$ cat src/rtl/p_ctrl_pkg.sv
// Shared types and constants for the sequenced motor-control loops.
// Holds the loop FSM encoding and the signed duty saturation limits.
package p_ctrl_pkg;

  typedef enum logic [1:0] {
    IDLE  = 2'd0,
    MULT  = 2'd1,
    CLAMP = 2'd2
  } state_t;

  localparam logic signed [15:0] DUTY_MAX    = 16'sh7FFF;
  localparam logic signed [15:0] DUTY_MIN    = 16'sh8000;
  localparam int                 MULT_CYCLES = 16;

endpackage

$ cat src/rtl/seq_mult16.sv
// Unsigned 16x16 shift-add multiplier, one multiplier bit per cycle.
// done is high during the last step; prod is final on the following cycle.
module seq_mult16
  import p_ctrl_pkg::*;
(
  input  logic        clk,
  input  logic        rst_raw,
  input  logic        start,
  input  logic [15:0] a,
  input  logic [15:0] b,
  output logic        done,
  output logic [31:0] prod
);

  logic [31:0] a_sh_reg;
  logic [15:0] b_sh_reg;
  logic [31:0] prod_reg;
  logic [3:0]  cnt_reg;
  logic        running_reg;

  always_ff @(posedge clk or negedge rst_raw) begin
    if (!rst_raw) begin
      a_sh_reg    <= '0;
      b_sh_reg    <= '0;
      prod_reg    <= '0;
      cnt_reg     <= '0;
      running_reg <= 1'b0;
    end else if (start) begin
      // A new start always wins, even over a multiply still in progress.
      a_sh_reg    <= {16'd0, a};
      b_sh_reg    <= b;
      prod_reg    <= '0;
      cnt_reg     <= '0;
      running_reg <= 1'b1;
    end else if (running_reg) begin
      if (b_sh_reg[0]) begin
        prod_reg <= prod_reg + a_sh_reg;
      end
      a_sh_reg <= a_sh_reg << 1;
      b_sh_reg <= b_sh_reg >> 1;
      cnt_reg  <= cnt_reg + 4'd1;
      if (cnt_reg == 4'(MULT_CYCLES - 1)) begin
        running_reg <= 1'b0;
      end
    end
  end

  assign done = running_reg && (cnt_reg == 4'(MULT_CYCLES - 1));
  assign prod = prod_reg;

endmodule

$ cat src/rtl/p_loop_sequencer.sv
// Fixed-rate proportional loop: on each tick, duty = clamp(kp_n*|sp-obs| >> kp_ds) with the error sign.
// Tick counter, control FSM, sign/shift capture, saturation and registered outputs live here.
module p_loop_sequencer
  import p_ctrl_pkg::*;
#(
  parameter int TICK_DIV = 6000,
  parameter int W        = 16
)
(
  input  logic                clk,
  input  logic                rst_raw,
  input  logic                enable,
  input  logic signed [W-1:0] setpoint,
  input  logic signed [W-1:0] observed,
  input  logic [W-1:0]        kp_n,
  input  logic [3:0]          kp_ds,
  output logic signed [W-1:0] duty,
  output logic                duty_valid,
  output logic                busy,
  output logic                overrun
);

  localparam int CW = $clog2(TICK_DIV);

  generate
    if (TICK_DIV < 20) begin : g_bad_tick_div
      $error("p_loop_sequencer: TICK_DIV must be >= 20");
    end
    if (W != 16) begin : g_bad_width
      $error("p_loop_sequencer: datapath is built around a 16-bit multiplier");
    end
  endgenerate

  state_t              state_reg;
  logic [CW-1:0]       count_reg;
  logic signed [W-1:0] duty_reg;
  logic                duty_valid_reg;
  logic                busy_reg;
  logic                overrun_reg;
  logic                neg_reg;
  logic [3:0]          shift_reg;

  logic                tick;
  logic                start;
  logic [W:0]          err;
  logic [W:0]          err_neg;
  logic [W-1:0]        mag;
  logic                mult_done;
  logic [31:0]         prod;
  logic [31:0]         q;
  logic [15:0]         q_neg;
  logic signed [W-1:0] clamped;

  assign tick  = enable && (count_reg == CW'(TICK_DIV - 1));
  assign start = tick && (state_reg == IDLE) && !busy_reg;

  // One extra bit keeps the difference exact over the full operand range.
  assign err     = {setpoint[W-1], setpoint} - {observed[W-1], observed};
  assign err_neg = -err;
  assign mag     = err[W] ? err_neg[W-1:0] : err[W-1:0];

  seq_mult16 u_mult (
    .clk     (clk),
    .rst_raw (rst_raw),
    .start   (start),
    .a       (kp_n),
    .b       (mag),
    .done    (mult_done),
    .prod    (prod)
  );

  // Shifting the magnitude before reapplying the sign rounds toward zero.
  assign q     = prod >> shift_reg;
  assign q_neg = -q[15:0];

  always_comb begin
    clamped = '0;
    if (!neg_reg) begin
      clamped = (q > 32'd32767) ? DUTY_MAX : q[15:0];
    end else begin
      clamped = (q >= 32'd32768) ? DUTY_MIN : q_neg;
    end
  end

  always_ff @(posedge clk or negedge rst_raw) begin
    if (!rst_raw) begin
      state_reg      <= IDLE;
      count_reg      <= '0;
      duty_reg       <= '0;
      duty_valid_reg <= 1'b0;
      busy_reg       <= 1'b0;
      overrun_reg    <= 1'b0;
      neg_reg        <= 1'b0;
      shift_reg      <= '0;
    end else if (!enable) begin
      // Halt: abort any computation and announce a zero duty only if it changes.
      state_reg      <= IDLE;
      count_reg      <= '0;
      busy_reg       <= 1'b0;
      overrun_reg    <= 1'b0;
      duty_reg       <= '0;
      duty_valid_reg <= (duty_reg != '0);
    end else begin
      count_reg      <= tick ? '0 : count_reg + CW'(1);
      duty_valid_reg <= 1'b0;
      if (duty_valid_reg) begin
        busy_reg <= 1'b0;
      end
      if (tick && busy_reg) begin
        overrun_reg <= 1'b1;
      end
      case (state_reg)
        IDLE: begin
          if (start) begin
            neg_reg   <= err[W];
            shift_reg <= kp_ds;
            busy_reg  <= 1'b1;
            state_reg <= MULT;
          end
        end
        MULT: begin
          if (mult_done) begin
            state_reg <= CLAMP;
          end
        end
        CLAMP: begin
          duty_reg       <= clamped;
          duty_valid_reg <= 1'b1;
          state_reg      <= IDLE;
        end
        default: state_reg <= IDLE;
      endcase
    end
  end

  assign duty       = duty_reg;
  assign duty_valid = duty_valid_reg;
  assign busy       = busy_reg;
  assign overrun    = overrun_reg;

endmodule

$ cat config.mk
export PLATFORM = ihp-sg13g2
export DESIGN_NAME = p_loop_sequencer
export DESIGN_NICKNAME = d
export VERILOG_FILES = /design/src/rtl/p_ctrl_pkg.sv /design/src/rtl/seq_mult16.sv /design/src/rtl/p_loop_sequencer.sv
export SDC_FILE = /design/constraint.sdc
export NUM_CORES = 1
export LEC_CHECK = 0
export ABC_CLOCK_PERIOD_IN_PS = 3800
export CAP_MARGIN = 20
export CORE_AREA = 30 30 207 210
export CTS_CLUSTER_SIZE = 5
export DETAILED_ROUTE_END_ITERATION = 10
export DIE_AREA = 0 0 237 240
export DONT_BUFFER_PORTS = 1
export PLACE_DENSITY = 0.84
export REMOVE_ABC_BUFFERS = 1
export SLEW_MARGIN = 25
export SYNTH_ARGS = -nofsm -noshare
export SYNTH_HDL_FRONTEND = slang
export SYNTH_SLANG_ARGS = --single-unit
$ cat constraint.sdc
create_clock -name clk -period 3.8 [get_ports clk]
set_input_delay 0.38 -clock clk [delete_from_list [all_inputs] [get_ports clk]]
set_output_delay 0.38 -clock clk [all_outputs]
set_load 0.1 [all_outputs]
# After elaboration in Yosys (flattened, before gate mapping)
# Cells that the tools add are included.
# totals
regBits	124
inputBits	55
elab_cells	75
# classes
n_addsub	6
n_eq_ne	8
muxes	32
n_reduce_logical	13
order_cmp	2
shift	1
# op_table
operator	count
32-bit two-way mux	5
16-bit two-way mux	8
32-bit adder	1
32-bit by 16-bit greater-or-equal comparator with 1-bit output, second input constant	1
32-bit by 15-bit greater-than comparator with 1-bit output, second input constant	1
16-bit negator	2
32-bit by 4-bit right shift with 32-bit output	1
13-bit two-way mux	2
16-bit by 16-bit subtractor with 17-bit output	1
16-bit nonzero test	1
13-bit by 1-bit adder with 13-bit output, second input constant	1
13-bit == test, second input constant	1
1-bit two-way mux	11
4-bit two-way mux	2
2-bit two-way mux	3
3-bit != test, second input constant	2
1-bit logical AND	5
4-bit by 1-bit adder with 4-bit output, second input constant	1
4-bit == test, second input constant	1
2-bit by 1-bit != test with 1-bit output, second input constant	2
2-bit case mux with 2 select lines	1
2-bit AND reduction	2
2-bit nonzero test	2
3-bit AND reduction	1
4 further kinds	4

# Logic depth before layout (Yosys ltp)
# Gate-level depths: netlist of the first run.
# depth
ltp_word	7
mapped_depth	16
depth_no_buf	12

# Cells and area by module
# From an unflattened synthesis of the first run, not the netlist that was laid out.
# hier_totals
hier_cells	1251
area_unflattened_um2	17730.1
# modules_own_cells
module	instances	cells_each	area_per_inst_um2	seq_area_each_um2
seq_mult16	1	661	9578.2	4164.0
p_loop_sequencer	1	590	8151.9	1910.6

# Worst setup path before layout of the first run
# No wires, ideal clock.
# synth_path
path_kind	input to register
startpoint	in setpoint[0]
endpoint	reg u_mult.b_sh_reg[13]
required_ns	3.682
path_stages	13
n_path_buf	1
setup_time_ns	0.118
slack_ns	1.473
arrival_time_ns	2.209
path_cell_list	nand2b_1 -> a221oi_1 -> buf_2 -> or3_1 -> nand2_1 -> a221oi_1 -> mux2_1 -> a221oi_1 -> nand3b_1 -> o21ai_1 -> a21oi_2 -> or4_1 -> and4_1
# synth_via
elab_chain_cells	4
# synth_lines
element	line	rtl
start, declared	p_loop_sequencer.sv:13	input logic signed [W-1:0] setpoint,
16-bit by 16-bit subtractor with 17-bit output *	p_loop_sequencer.sv:58	assign err = {setpoint[W-1], setpoint} - {observed[W-1], observed};
16-bit negator	p_loop_sequencer.sv:59	assign err_neg = -err;
16-bit two-way mux *	p_loop_sequencer.sv:60	assign mag = err[W] ? err_neg[W-1:0] : err[W-1:0];
16-bit two-way mux *	seq_mult16.sv:28	end else if (start) begin
end signal, assigned	seq_mult16.sv:40	b_sh_reg <= b_sh_reg >> 1;
end, declared	seq_mult16.sv:16	logic [15:0] b_sh_reg;
# Mark *: on every way between the ends. The rest lies on a longest branch, timed or not.
# A chain may end at the register's enable or synchronous reset.

# Final worst setup path of the first run
# layout_path
startpoint	reg shift_reg[1]
endpoint	reg duty_reg[13], in the netlist duty[13]
# layout_via
elab_chain_cells	6
# layout_lines
element	line	rtl
start, declared	p_loop_sequencer.sv:41	logic [3:0] shift_reg;
start signal, assigned	p_loop_sequencer.sv:116	shift_reg <= kp_ds;
32-bit by 4-bit right shift with 32-bit output *	p_loop_sequencer.sv:73	assign q = prod >> shift_reg;
32-bit by 15-bit greater-than comparator with 1-bit output, or another cell as far along	p_loop_sequencer.sv:79	clamped = (q > 32'd32767) ? DUTY_MAX : q[15:0];
16-bit two-way mux, on equally long branches	p_loop_sequencer.sv:79, p_loop_sequencer.sv:81	
16-bit two-way mux *	p_loop_sequencer.sv:78	if (!neg_reg) begin
16-bit two-way mux *	p_loop_sequencer.sv:112	case (state_reg)
16-bit two-way mux *	p_loop_sequencer.sv:95	end else if (!enable) begin
end signal, assigned	p_loop_sequencer.sv:127	duty_reg <= clamped;
end, declared	p_loop_sequencer.sv:36	logic signed [W-1:0] duty_reg;
# Mark *: on every way between the ends. The rest lies on a longest branch, timed or not. The select of a mux whose other input is x is not followed.

==> results.sh, run 1 <==
export IMPL_synth_commonest_cells="156 x sg13g2_nor2_1, 124 x sg13g2_dfrbpq_1, 95 x sg13g2_nand2_1"
export IMPL_cts_hold_repair_buffers=0
export IMPL_drc_violations=0
export IMPL_die_area_um2=56880
export IMPL_grt_antenna_before_repair=0
export IMPL_io_buffers=0
export IMPL_tap_cell_count=0
export IMPL_rsz0062_at_grt="no"
export IMPL_grt_pass1_wl_um=53090
export IMPL_static_leakage_power_nw=879.3
export IMPL_cts_tree="built"
export IMPL_fmaxAchievable_ghz=0.3610
export IMPL_netlist_area_leader_share_pct=33.27
export IMPL_grt_ovfl_total=0
export IMPL_cts_root_buf="sg13g2_buf_8"
export IMPL_synth_seq_cells=124
export IMPL_power_ir_vdd_worst_v=0.003014
export IMPL_critPathMaxFanout=8
export IMPL_place_gp_congestion=0.5124
export IMPL_critPathLaunchType="flop"
export IMPL_placeable_core_region_um2=31380
export IMPL_finalNonFillerCells=1286
export IMPL_setup_viol=0
export IMPL_final_area_um2=19370
export IMPL_vias=8731
export IMPL_drt_vias_per_instance=6.789
export IMPL_detail_route_antenna_nets=0
export IMPL_cts_made_buffers=49
export IMPL_yosys_warnings=1
export IMPL_detailed_place_area_um2=17840
export IMPL_violations="max-fanout violations"
export IMPL_fraction_of_final_layout_cells_with_drive_strength_greater_than_1_pct=5.210
export IMPL_final_setup_skew_ps=6.477
export IMPL_h_tree_depth=5
export IMPL_post_route_worst_setup_slack_ps=1030
export IMPL_grt_max_degree=125
export IMPL_area_growth_synth_to_final_pct=6.092
export IMPL_die_w_um=237
export IMPL_netlist_area_um2=18260
export IMPL_critical_path_at_ps=3020
export IMPL_antenna_cells_inserted=0
export IMPL_clkLatencyLatePin_ps=370
export IMPL_fanout_violations=1
export IMPL_post_synth_main_area_contributors="sg13g2_dfrbpq_1 33%, sg13g2_mux2_1 8.1%, sg13g2_xnor2_1 6.4%, sg13g2_nor2_1 6.2%, sg13g2_a21oi_1 4.6%"
export IMPL_final_nets=1339
export IMPL_clkTransAtPathRegs_ps=20
export IMPL_clock_sink_count=124
export IMPL_slew_viol_final=0
export IMPL_placed_cells=1233
export IMPL_tightestPinTransition_ps=634.3
export IMPL_initial_util_pct=58.18
export IMPL_cts_buffer_depth=3
export IMPL_slew_limit_headroom_pct=74.70
export IMPL_synth_lib_cells_used_distinct=38
export IMPL_drtIter0Drc=592
export IMPL_post_cts_setup_buffers=0
export IMPL_routedWlPerCell_um=25.65
export IMPL_synthesis_instances=1266
export IMPL_detailed_place_hpwl_um=24730
export IMPL_grt_pass1_vias=8556
export IMPL_synth_ff_type="sg13g2_dfrbpq_1"
export IMPL_number_of_endpoints_with_negative_hold_slack_in_the_final_report=0
export IMPL_floorplan_rows=47
export IMPL_detailedRoute_firstPassIterationCount=5
export IMPL_synth_area_per_inst_um2=14.42
export IMPL_wl_um=32990
export IMPL_setup_slack_at_placement_ps=1069
export IMPL_post_synth_top_count_cell="sg13g2_nor2_1"
export IMPL_critical_path_sink_type="flop"
export IMPL_die_height_um=240
export IMPL_final_period_minus_worst_setup_slack_ps=2770
export IMPL_post_cts_resized_instances=0
export IMPL_power_per_cell_area_nw_per_um2=184.9
export IMPL_synth_yosys_seq_area_share_pct=33.27
export IMPL_top_level_ports=74
export IMPL_worst_endpoint_required_ps=4050
export IMPL_min_delay_worst_type="in -> reg"
export IMPL_drv_max_cap_violation_count=0
export IMPL_grt_resource_usage_total_pct=7.658
export IMPL_crit_type="reg -> reg"
export IMPL_final_period_utilization_pct=72.90
export IMPL_run_status="complete, but fails checks"
export IMPL_netlist_top_cell_by_area="sg13g2_dfrbpq_1"
==> worst max-delay path, cell delays in order (launching register included) <==
cell and delay (ps):
sg13g2_dfrbpq_1 280, sg13g2_buf_1 240, sg13g2_buf_1 260, sg13g2_mux4_1 310, sg13g2_mux4_1 240, sg13g2_nor2_2 110, sg13g2_nand2_2 90, sg13g2_or4_1 240
sg13g2_or2_1 180, sg13g2_nor4_2 200, sg13g2_and2_2 180, sg13g2_a21oi_2 90, sg13g2_a21oi_2 80, sg13g2_xnor2_1 100, sg13g2_o21ai_1 60
==> through the flow <==
| step | utilization (%) | setup TNS [ps] | total power, mW | hold slack, ps |
|---|---|---|---|---|
| after CTS | 61.72 | 0 | 3.600 | 79.19 |
| final | 61.72 | 0 | 3.582 | 103.1 |
| after global placement | 56.86 | 0 | 1.835 | 282.5 |
| after global routing | 61.72 | 0 | 3.684 | 71.42 |
| after detailed placement | 56.86 | 0 | 1.839 | 290.4 |
| after floorplan | - | -14210 | 1.818 | 269.6 |
==> routing by layer <==
layer	wire [um]	GRT usage (%)
Metal2	17360	19.21
Metal5	0	0
Metal3	14480	12.05
Metal4	1141	0.06851
==> cells in the final DEF (no fill, tap or decap), types with 2 or more instances in the layout <==
master | netlist | final
sg13g2_a21o_1 | 19 | 19
sg13g2_a21oi_1 | 92 | 92
sg13g2_a21oi_2 | 6 | 6
sg13g2_a221oi_1 | 33 | 33
sg13g2_a22oi_1 | 16 | 16
sg13g2_and2_1 | 32 | 32
sg13g2_and4_1 | 4 | 4
sg13g2_buf_1 | 82 | 79
sg13g2_buf_16 | 0 | 16
sg13g2_buf_2 | 20 | 2
sg13g2_buf_8 | 6 | 33
sg13g2_dfrbpq_1 | 124 | 124
sg13g2_inv_1 | 49 | 53
sg13g2_mux2_1 | 82 | 82
sg13g2_mux4_1 | 21 | 21
sg13g2_nand2_1 | 95 | 95
sg13g2_nand2b_1 | 28 | 28
sg13g2_nand3_1 | 33 | 33
sg13g2_nand3b_1 | 6 | 6
sg13g2_nand4_1 | 10 | 10
sg13g2_nor2_1 | 156 | 156
sg13g2_nor2_2 | 2 | 2
sg13g2_nor2b_1 | 36 | 36
sg13g2_nor2b_2 | 2 | 2
sg13g2_nor3_1 | 43 | 43
sg13g2_nor4_1 | 20 | 20
sg13g2_nor4_2 | 2 | 2
sg13g2_o21ai_1 | 89 | 89
sg13g2_or2_1 | 20 | 20
sg13g2_or3_1 | 10 | 10
sg13g2_or4_1 | 12 | 12
sg13g2_xnor2_1 | 81 | 81
sg13g2_xor2_1 | 24 | 24
==> final cells by class <==
cell class                 count  area, um2
clock inverter                 4      21.77
timing repair buffer          81      591.5
fill                        1572      12010
multi-input combinational    978      10900
inverter                      50      274.0
clock buffer                  49       1504
sequential                   124       6075
==> final timing paths <==
kind | slack [ps] | startpoint | cells past startpoint | endpoint
worst max-delay path | 1030 | shift_reg[1]$_DFFE_PN0P_ | 14 | duty[13]$_DFFE_PN0P_
worst max register to register | 1030 | shift_reg[1]$_DFFE_PN0P_ | 14 | duty[13]$_DFFE_PN0P_
worst min-delay path | 100 | enable | 2 | busy$_DFF_PN0_
max in group asynchronous | 3580 | rst_raw | 0 | duty[0]$_DFFE_PN0P_
min in group asynchronous | 130 | rst_raw | 0 | u_mult.a_sh_reg[4]$_DFFE_PN0P_
worst min register to register | 300 | count_reg[0]$_DFF_PN0_ | 1 | count_reg[0]$_DFF_PN0_
==> logic make-up after synthesis <==
group / synth area share [%]
flops: 33.27
xor+xnor: 8.349
simple gates: 24.47
mux: 12.53
buf+inv: 7.007
compound gates: 14.37
==> power by group <==
| group | internal, mW | total, mW | switching [mW] |
|---|---|---|---|
| Clock | 1.25 | 1.75 | 0.504 |
| Combinational | 0.0645 | 0.137 | 0.0726 |
| Sequential | 1.69 | 1.69 | 0.00350 |
| Total | 3.00 | 3.58 | 0.581 |
(Power assumes the default switching activity.)
==> run 2, diff against run 1 <==
--- a/config.mk
+++ b/config.mk
@@ -5,14 +5,14 @@
 export SDC_FILE = /design/constraint.sdc
 export NUM_CORES = 1
 export LEC_CHECK = 0
-export ABC_CLOCK_PERIOD_IN_PS = 3800
+export ABC_CLOCK_PERIOD_IN_PS = 2300
 export CAP_MARGIN = 20
 export CORE_AREA = 30 30 207 210
 export CTS_CLUSTER_SIZE = 5
 export DETAILED_ROUTE_END_ITERATION = 10
 export DIE_AREA = 0 0 237 240
 export DONT_BUFFER_PORTS = 1
-export PLACE_DENSITY = 0.84
+export PLACE_DENSITY = 0.87
 export REMOVE_ABC_BUFFERS = 1
 export SLEW_MARGIN = 25
 export SYNTH_ARGS = -nofsm -noshare
==> constraint.sdc (replaced) <==
create_clock -name clk -period 2.3 [get_ports clk]
set_input_delay 0.23 -clock clk [delete_from_list [all_inputs] [get_ports clk]]
set_output_delay 0.23 -clock clk [all_outputs]
set_load 0.1 [all_outputs]
==> results.sh, run 2 (synthesized netlist as in run 1, its figures left out) <==
export IMPL_post_route_worst_setup_slack_ps=71.45
export IMPL_final_common_cell="sg13g2_nor2_1"
export IMPL_die_area_um2=56880
export IMPL_setup_tns_ps=0
export IMPL_critPathMaxFanout=8
export IMPL_worst_endpoint_required_ps=2550
export IMPL_cts_tree="built"
export IMPL_rrSetupSlack_ps=70
export IMPL_grt_resource_usage_total_pct=8.140
export IMPL_place_gp_congestion=0.5081
export IMPL_commonest_non_fill_non_tap_cells_in_the_layout="156 x sg13g2_nor2_1, 124 x sg13g2_dfrbpq_1, 95 x sg13g2_nand2_1"
export IMPL_grt_pass1_wl_um=56380
export IMPL_antenna_cells_inserted=0
export IMPL_placeable_core_region_um2=31380
export IMPL_io_buffers=0
export IMPL_finalNonFillerCells=1341
export IMPL_number_of_endpoints_with_negative_hold_slack_in_the_final_report=9
export IMPL_fraction_of_final_layout_cells_with_drive_strength_greater_than_1_pct=6.786
export IMPL_metal2_length_um=18690
export IMPL_detailed_place_hpwl_um=25980
export IMPL_clkLatencyLatePin_ps=380
export IMPL_drv_max_cap_violation_count=0
export IMPL_critical_path_sink_type="flop"
export IMPL_fmaxAchievable_ghz=0.4487
export IMPL_wl_um=35720
export IMPL_drt_vias_per_instance=6.923
export IMPL_violations="negative hold slack, max-fanout violations"
export IMPL_slew_viol_final=0
export IMPL_grt_antenna_before_repair=0
export IMPL_cts_root_buf="sg13g2_buf_8"
export IMPL_clkTransAtPathRegs_ps=30
export IMPL_routedWlPerCell_um=26.64
export IMPL_vias=9284
export IMPL_run_status="complete, but fails checks"
export IMPL_area_growth_synth_to_final_pct=10.10
export IMPL_final_period_utilization_pct=96.89
export IMPL_static_leakage_power_nw=854.9
export IMPL_cts_buffer_depth=3
export IMPL_fin_hold_ws_ps=-20.73
export IMPL_die_height_um=240
export IMPL_clock_sink_count=124
export IMPL_final_nets=1394
export IMPL_h_tree_depth=5
export IMPL_grt_pass1_vias=8877
export IMPL_detail_route_antenna_nets=0
export IMPL_min_delay_worst_type="in -> async"
export IMPL_die_w_um=237
export IMPL_power_ir_vdd_worst_v=0.005163
export IMPL_drc_violations=0
export IMPL_cts_made_buffers=49
export IMPL_metal3_wirelength_um=14990
export IMPL_floorplan_rows=47
export IMPL_drtIter0Drc=775
export IMPL_detailedRoute_firstPassIterationCount=4
export IMPL_power_per_cell_area_nw_per_um2=296.7
export IMPL_initial_util_pct=58.18
export IMPL_grt_max_degree=125
export IMPL_placed_cells=1258
export IMPL_setup_slack_at_placement_ps=5.570
export IMPL_setup_viol=0
export IMPL_critPathLaunchType="flop"
export IMPL_top_level_ports=74
export IMPL_grt_ovfl_total=0
export IMPL_fanout_violations=1
export IMPL_final_area_um2=20100
export IMPL_slew_limit_headroom_pct=80.54
export IMPL_metal4WireLength_um=2029
export IMPL_crit_type="reg -> reg"
export IMPL_final_period_minus_worst_setup_slack_ps=2229
export IMPL_final_setup_skew_ps=18.61
export IMPL_detailed_place_area_um2=18100
export IMPL_tightestPinTransition_ps=487.8
export IMPL_critical_path_at_ps=2470
export IMPL_tap_cell_count=0
-- run 2: final timing paths --
check / endpoint / startpoint / cells after the start
max: duty[13]$_DFFE_PN0P_ / shift_reg[1]$_DFFE_PN0P_ / 14
min: u_mult.a_sh_reg[2]$_DFFE_PN0P_ / rst_raw / 0
max reg2reg: duty[13]$_DFFE_PN0P_ / shift_reg[1]$_DFFE_PN0P_ / 14
min reg2reg: state_reg[0]$_DFFE_PN0P_ / state_reg[1]$_DFFE_PN0P_ / 1
max in group asynchronous: duty[8]$_DFFE_PN0P_ / rst_raw / 0
min in group clk: count_reg[4]$_DFF_PN0_ / enable / 2
-- run 2: layout make-up --
cell class / instances / area, um2
fillers: 1492 / 11280
multi-input cells: 978 / 10930
flip-flops and latches: 124 / 6075
clock buffers: 49 / 1504
repair buffers: 136 / 1294
inverters: 50 / 274.0
clock inverters: 4 / 21.77
-- run 2: timing repair --
item,CTS,global route
setup endpoints to repair,0,21
hold buffers,21,1
setup buffers,0,8
resized for setup,0,14
hold endpoints to repair,25,1
-- run 2: through the flow --
| stage | utilization (%) | total power, mW |
|---|---|---|
| floorplan | - | 3.004 |
| global placement | 57.66 | 3.038 |
| detailed placement | 57.66 | 3.046 |
| CTS | 63.62 | 5.970 |
| global route | 64.05 | 6.113 |
| finish | 64.05 | 5.964 |
-- run 2: critical path, stage by stage, from the launching register on --
cell and delay (ps):
sg13g2_dfrbpq_1 230, sg13g2_buf_8 130, sg13g2_buf_4 120, sg13g2_mux4_1 160
sg13g2_mux4_1 220, sg13g2_nor2_2 100, sg13g2_nand2_2 80, sg13g2_or4_1 240
sg13g2_or2_1 140, sg13g2_nor4_2 180, sg13g2_and2_2 170, sg13g2_a21oi_2 90
sg13g2_a21oi_2 80, sg13g2_xnor2_1 70, sg13g2_o21ai_1 90
-- run 2: per-layer routing --
layer / vias to the layer above / part of all wire, % / GRT usage (%)
Metal2: 4223 / 52 / 21.01
Metal1: 4646 / - / -
Metal3: 409 / 42 / 12.24
Metal4: 6 / 5.7 / 0.1827
Metal5: - / 0.036 / 0
-- run 2: where the power goes --
part	internal, mW	total (mW)	switching (mW)
sequential	2.79	2.79	0.00619
combinational	0.130	0.258	0.128
clock	2.06	2.91	0.848
total	4.98	5.96	0.982
==> run 3, diff against run 2 <==
--- a/config.mk
+++ b/config.mk
@@ -5,7 +5,7 @@
 export SDC_FILE = /design/constraint.sdc
 export NUM_CORES = 1
 export LEC_CHECK = 0
-export ABC_CLOCK_PERIOD_IN_PS = 2300
+export ABC_CLOCK_PERIOD_IN_PS = 2000
 export CAP_MARGIN = 20
 export CORE_AREA = 30 30 207 210
 export CTS_CLUSTER_SIZE = 5
==> constraint.sdc (replaced) <==
create_clock -name clk -period 2 [get_ports clk]
set_input_delay 0.2 -clock clk [delete_from_list [all_inputs] [get_ports clk]]
set_output_delay 0.2 -clock clk [all_outputs]
set_load 0.1 [all_outputs]
==> results.sh, run 3 (synthesized netlist as in run 1, its figures left out) <==
export IMPL_grt_ovfl_total=0
export IMPL_antenna_cells_inserted=0
export IMPL_fin_hold_ws_ps=-40.60
export IMPL_metal2_length_um=21670
export IMPL_vias=10840
export IMPL_drv_max_cap_violation_count=0
export IMPL_worst_r2r_path_depth=16
export IMPL_critPathLaunchType="flop"
export IMPL_detailed_place_hpwl_um=27270
export IMPL_power_clock_fraction_pct=48.5
export IMPL_run_status="complete, but fails checks"
export IMPL_p_switching_mw=1.149
export IMPL_area_growth_synth_to_final_pct=20.20
export IMPL_worst_endpoint_required_ps=2250
export IMPL_regToRegStartpoint="u_mult.prod[17]$_DFFE_PN0P_"
export IMPL_grt_max_degree=118
export IMPL_power_ir_vdd_worst_v=0.006174
export IMPL_violations="negative hold slack, max-fanout violations, negative setup slack"
export IMPL_final_period_minus_worst_setup_slack_ps=2262
export IMPL_clock_sink_count=124
export IMPL_cts_root_buf="sg13g2_buf_8"
export IMPL_top_level_ports=74
export IMPL_post_route_worst_setup_slack_ps=-261.8
export IMPL_die_area_um2=56880
export IMPL_p_int_mw=5.757
export IMPL_fanout_violations=2
export IMPL_commonest_non_fill_non_tap_cells_in_the_layout="228 x sg13g2_buf_1, 150 x sg13g2_nor2_1, 113 x sg13g2_dfrbpq_1"
export IMPL_metal4WireLength_um=5488
export IMPL_critPathMaxFanout=4
export IMPL_rrSetupSlack_ps=-260
export IMPL_drtIter0Drc=1081
export IMPL_drc_violations=0
export IMPL_grt_antenna_before_repair=0
export IMPL_fraction_of_final_layout_cells_with_drive_strength_greater_than_1_pct=11.00
export IMPL_combPwrFrac_pct=4.9
export IMPL_wl_um=44710
export IMPL_clkLatencyLatePin_ps=380
export IMPL_sw_frac_of_total_pct=16.63
export IMPL_cts_made_buffers=49
export IMPL_crit_type="reg -> reg"
export IMPL_power_share_sequential_pct=46.5
export IMPL_fmaxAchievable_ghz=0.4421
export IMPL_placeable_core_region_um2=31380
export IMPL_grt_pass1_vias=9662
export IMPL_final_nets=1562
export IMPL_h_tree_depth=5
export IMPL_finalPower_mw=6.907
export IMPL_initial_util_pct=58.18
export IMPL_final_common_cell="sg13g2_buf_1"
export IMPL_rsz0062_at_grt="yes"
export IMPL_routedWlPerCell_um=29.63
export IMPL_drt_vias_per_instance=7.180
export IMPL_detail_route_antenna_nets=0
export IMPL_clkTransAtPathRegs_ps=30
export IMPL_critical_path_sink_type="flop"
export IMPL_floorplan_rows=47
export IMPL_power_per_cell_area_nw_per_um2=314.7
export IMPL_die_w_um=237
export IMPL_slew_viol_final=0
export IMPL_critical_path_at_ps=2510
export IMPL_final_setup_skew_ps=21.08
export IMPL_metal3_wirelength_um=17460
export IMPL_r2r_end="u_mult.prod[25]$_DFFE_PN0P_"
export IMPL_io_buffers=0
export IMPL_grt_resource_usage_total_pct=9.063
export IMPL_detailedRoute_firstPassIterationCount=5
export IMPL_cts_buffer_depth=3
export IMPL_tightestPinTransition_ps=505.0
export IMPL_place_gp_congestion=0.5086
export IMPL_setup_viol=20
export IMPL_final_period_utilization_pct=113.1
export IMPL_static_leakage_power_nw=783.5
export IMPL_min_delay_worst_type="in -> async"
export IMPL_die_height_um=240
export IMPL_tap_cell_count=0
export IMPL_slew_limit_headroom_pct=79.86
export IMPL_grt_pass1_wl_um=62390
export IMPL_cts_tree="built"
export IMPL_number_of_endpoints_with_negative_hold_slack_in_the_final_report=14
## run 3: layer usage
metal	vias up	part of all wire (%)	track usage, %
Metal5	-	0.22	0
Metal4	27	12	0.8069
Metal3	874	39	13.25
Metal2	4942	48	23.26
Metal1	4992	-	-
## run 3: how the worst max path moves through the flow
stage / cells after the start / to / from / slack, ps
3_5_place_dp: 13 / duty[5]$_DFFE_PN0P_ / shift_reg[1]$_DFFE_PN0P_ / -140
6_report: 16 / u_mult.prod[25]$_DFFE_PN0P_ / u_mult.prod[17]$_DFFE_PN0P_ / -260
4_1_cts: 13 / duty[15]$_DFFE_PN0P_ / shift_reg[0]$_DFFE_PN0P_ / -30
5_1_grt: 14 / u_mult.prod[25]$_DFFE_PN0P_ / u_mult.a_sh_reg[11]$_DFFE_PN0P_ / -330
3_3_place_gp: 14 / u_mult.b_sh_reg[1]$_DFFE_PN0P_ / setpoint[5] / -30
2_1_floorplan: 8 / u_mult.prod[25]$_DFFE_PN0P_ / count_reg[0]$_DFF_PN0_ / -2200
## run 3: stage by stage
stage               instance area [um2]  TNS [ps]  cells  setup WS, ps  utilization [%]
floorplan                         17250   -136340   1152         -2198                -
global placement                  19100    -222.2   1383        -34.84            60.87
detailed placement                19100     -2310   1383        -137.3            60.87
CTS                               21170    -40.83   1470        -25.73            67.44
global route                      21950     -4459   1509        -329.1            69.93
finish                            21950     -2111   1509        -261.8            69.93
## run 3: critical path, stage by stage, from the launching register on
cell,delay (ps)
sg13g2_dfrbpq_2,210
sg13g2_buf_1,100
sg13g2_nor3_1,140
sg13g2_nor3_1,120
sg13g2_o21ai_1,110
sg13g2_nand4_1,110
sg13g2_buf_2,110
sg13g2_buf_1,80
sg13g2_or2_1,140
sg13g2_nor3_2,110
sg13g2_o21ai_1,110
sg13g2_o21ai_1,230
sg13g2_nand3_1,200
sg13g2_buf_2,130
sg13g2_nand3_1,50
sg13g2_nand3b_1,90
sg13g2_nand3b_1,100
## run 3: power by group through the flow
stage	clock [mW]	sequential [mW]	combinational (mW)
6_report	3.35	3.21	0.341
3_5_place_dp	0	3.24	0.290
3_3_place_gp	0	3.24	0.281
2_1_floorplan	0	3.24	0.217
5_1_grt	3.50	3.21	0.372
4_1_cts	3.32	3.21	0.327
## run 3: what timing repair did
item / 4_1_cts / 5_1_grt
setup buffers: 9 / 36
endpoints found under the hold margin: 27 / 7
pin swaps: 10 / 57
gates resized for setup: 14 / 75
hold buffers: 25 / 5
gates cloned: 0 / 0
endpoints found under the setup margin: 22 / 33
## run 3: area by class of cell
cell class,count,area (um2)
clock buffer,49,1504
clock inverter,4,21.77
fill,1309,9437
inverter,50,275.8
multi-input combinational,978,11150
sequential,124,6095
timing repair buffer,304,2903
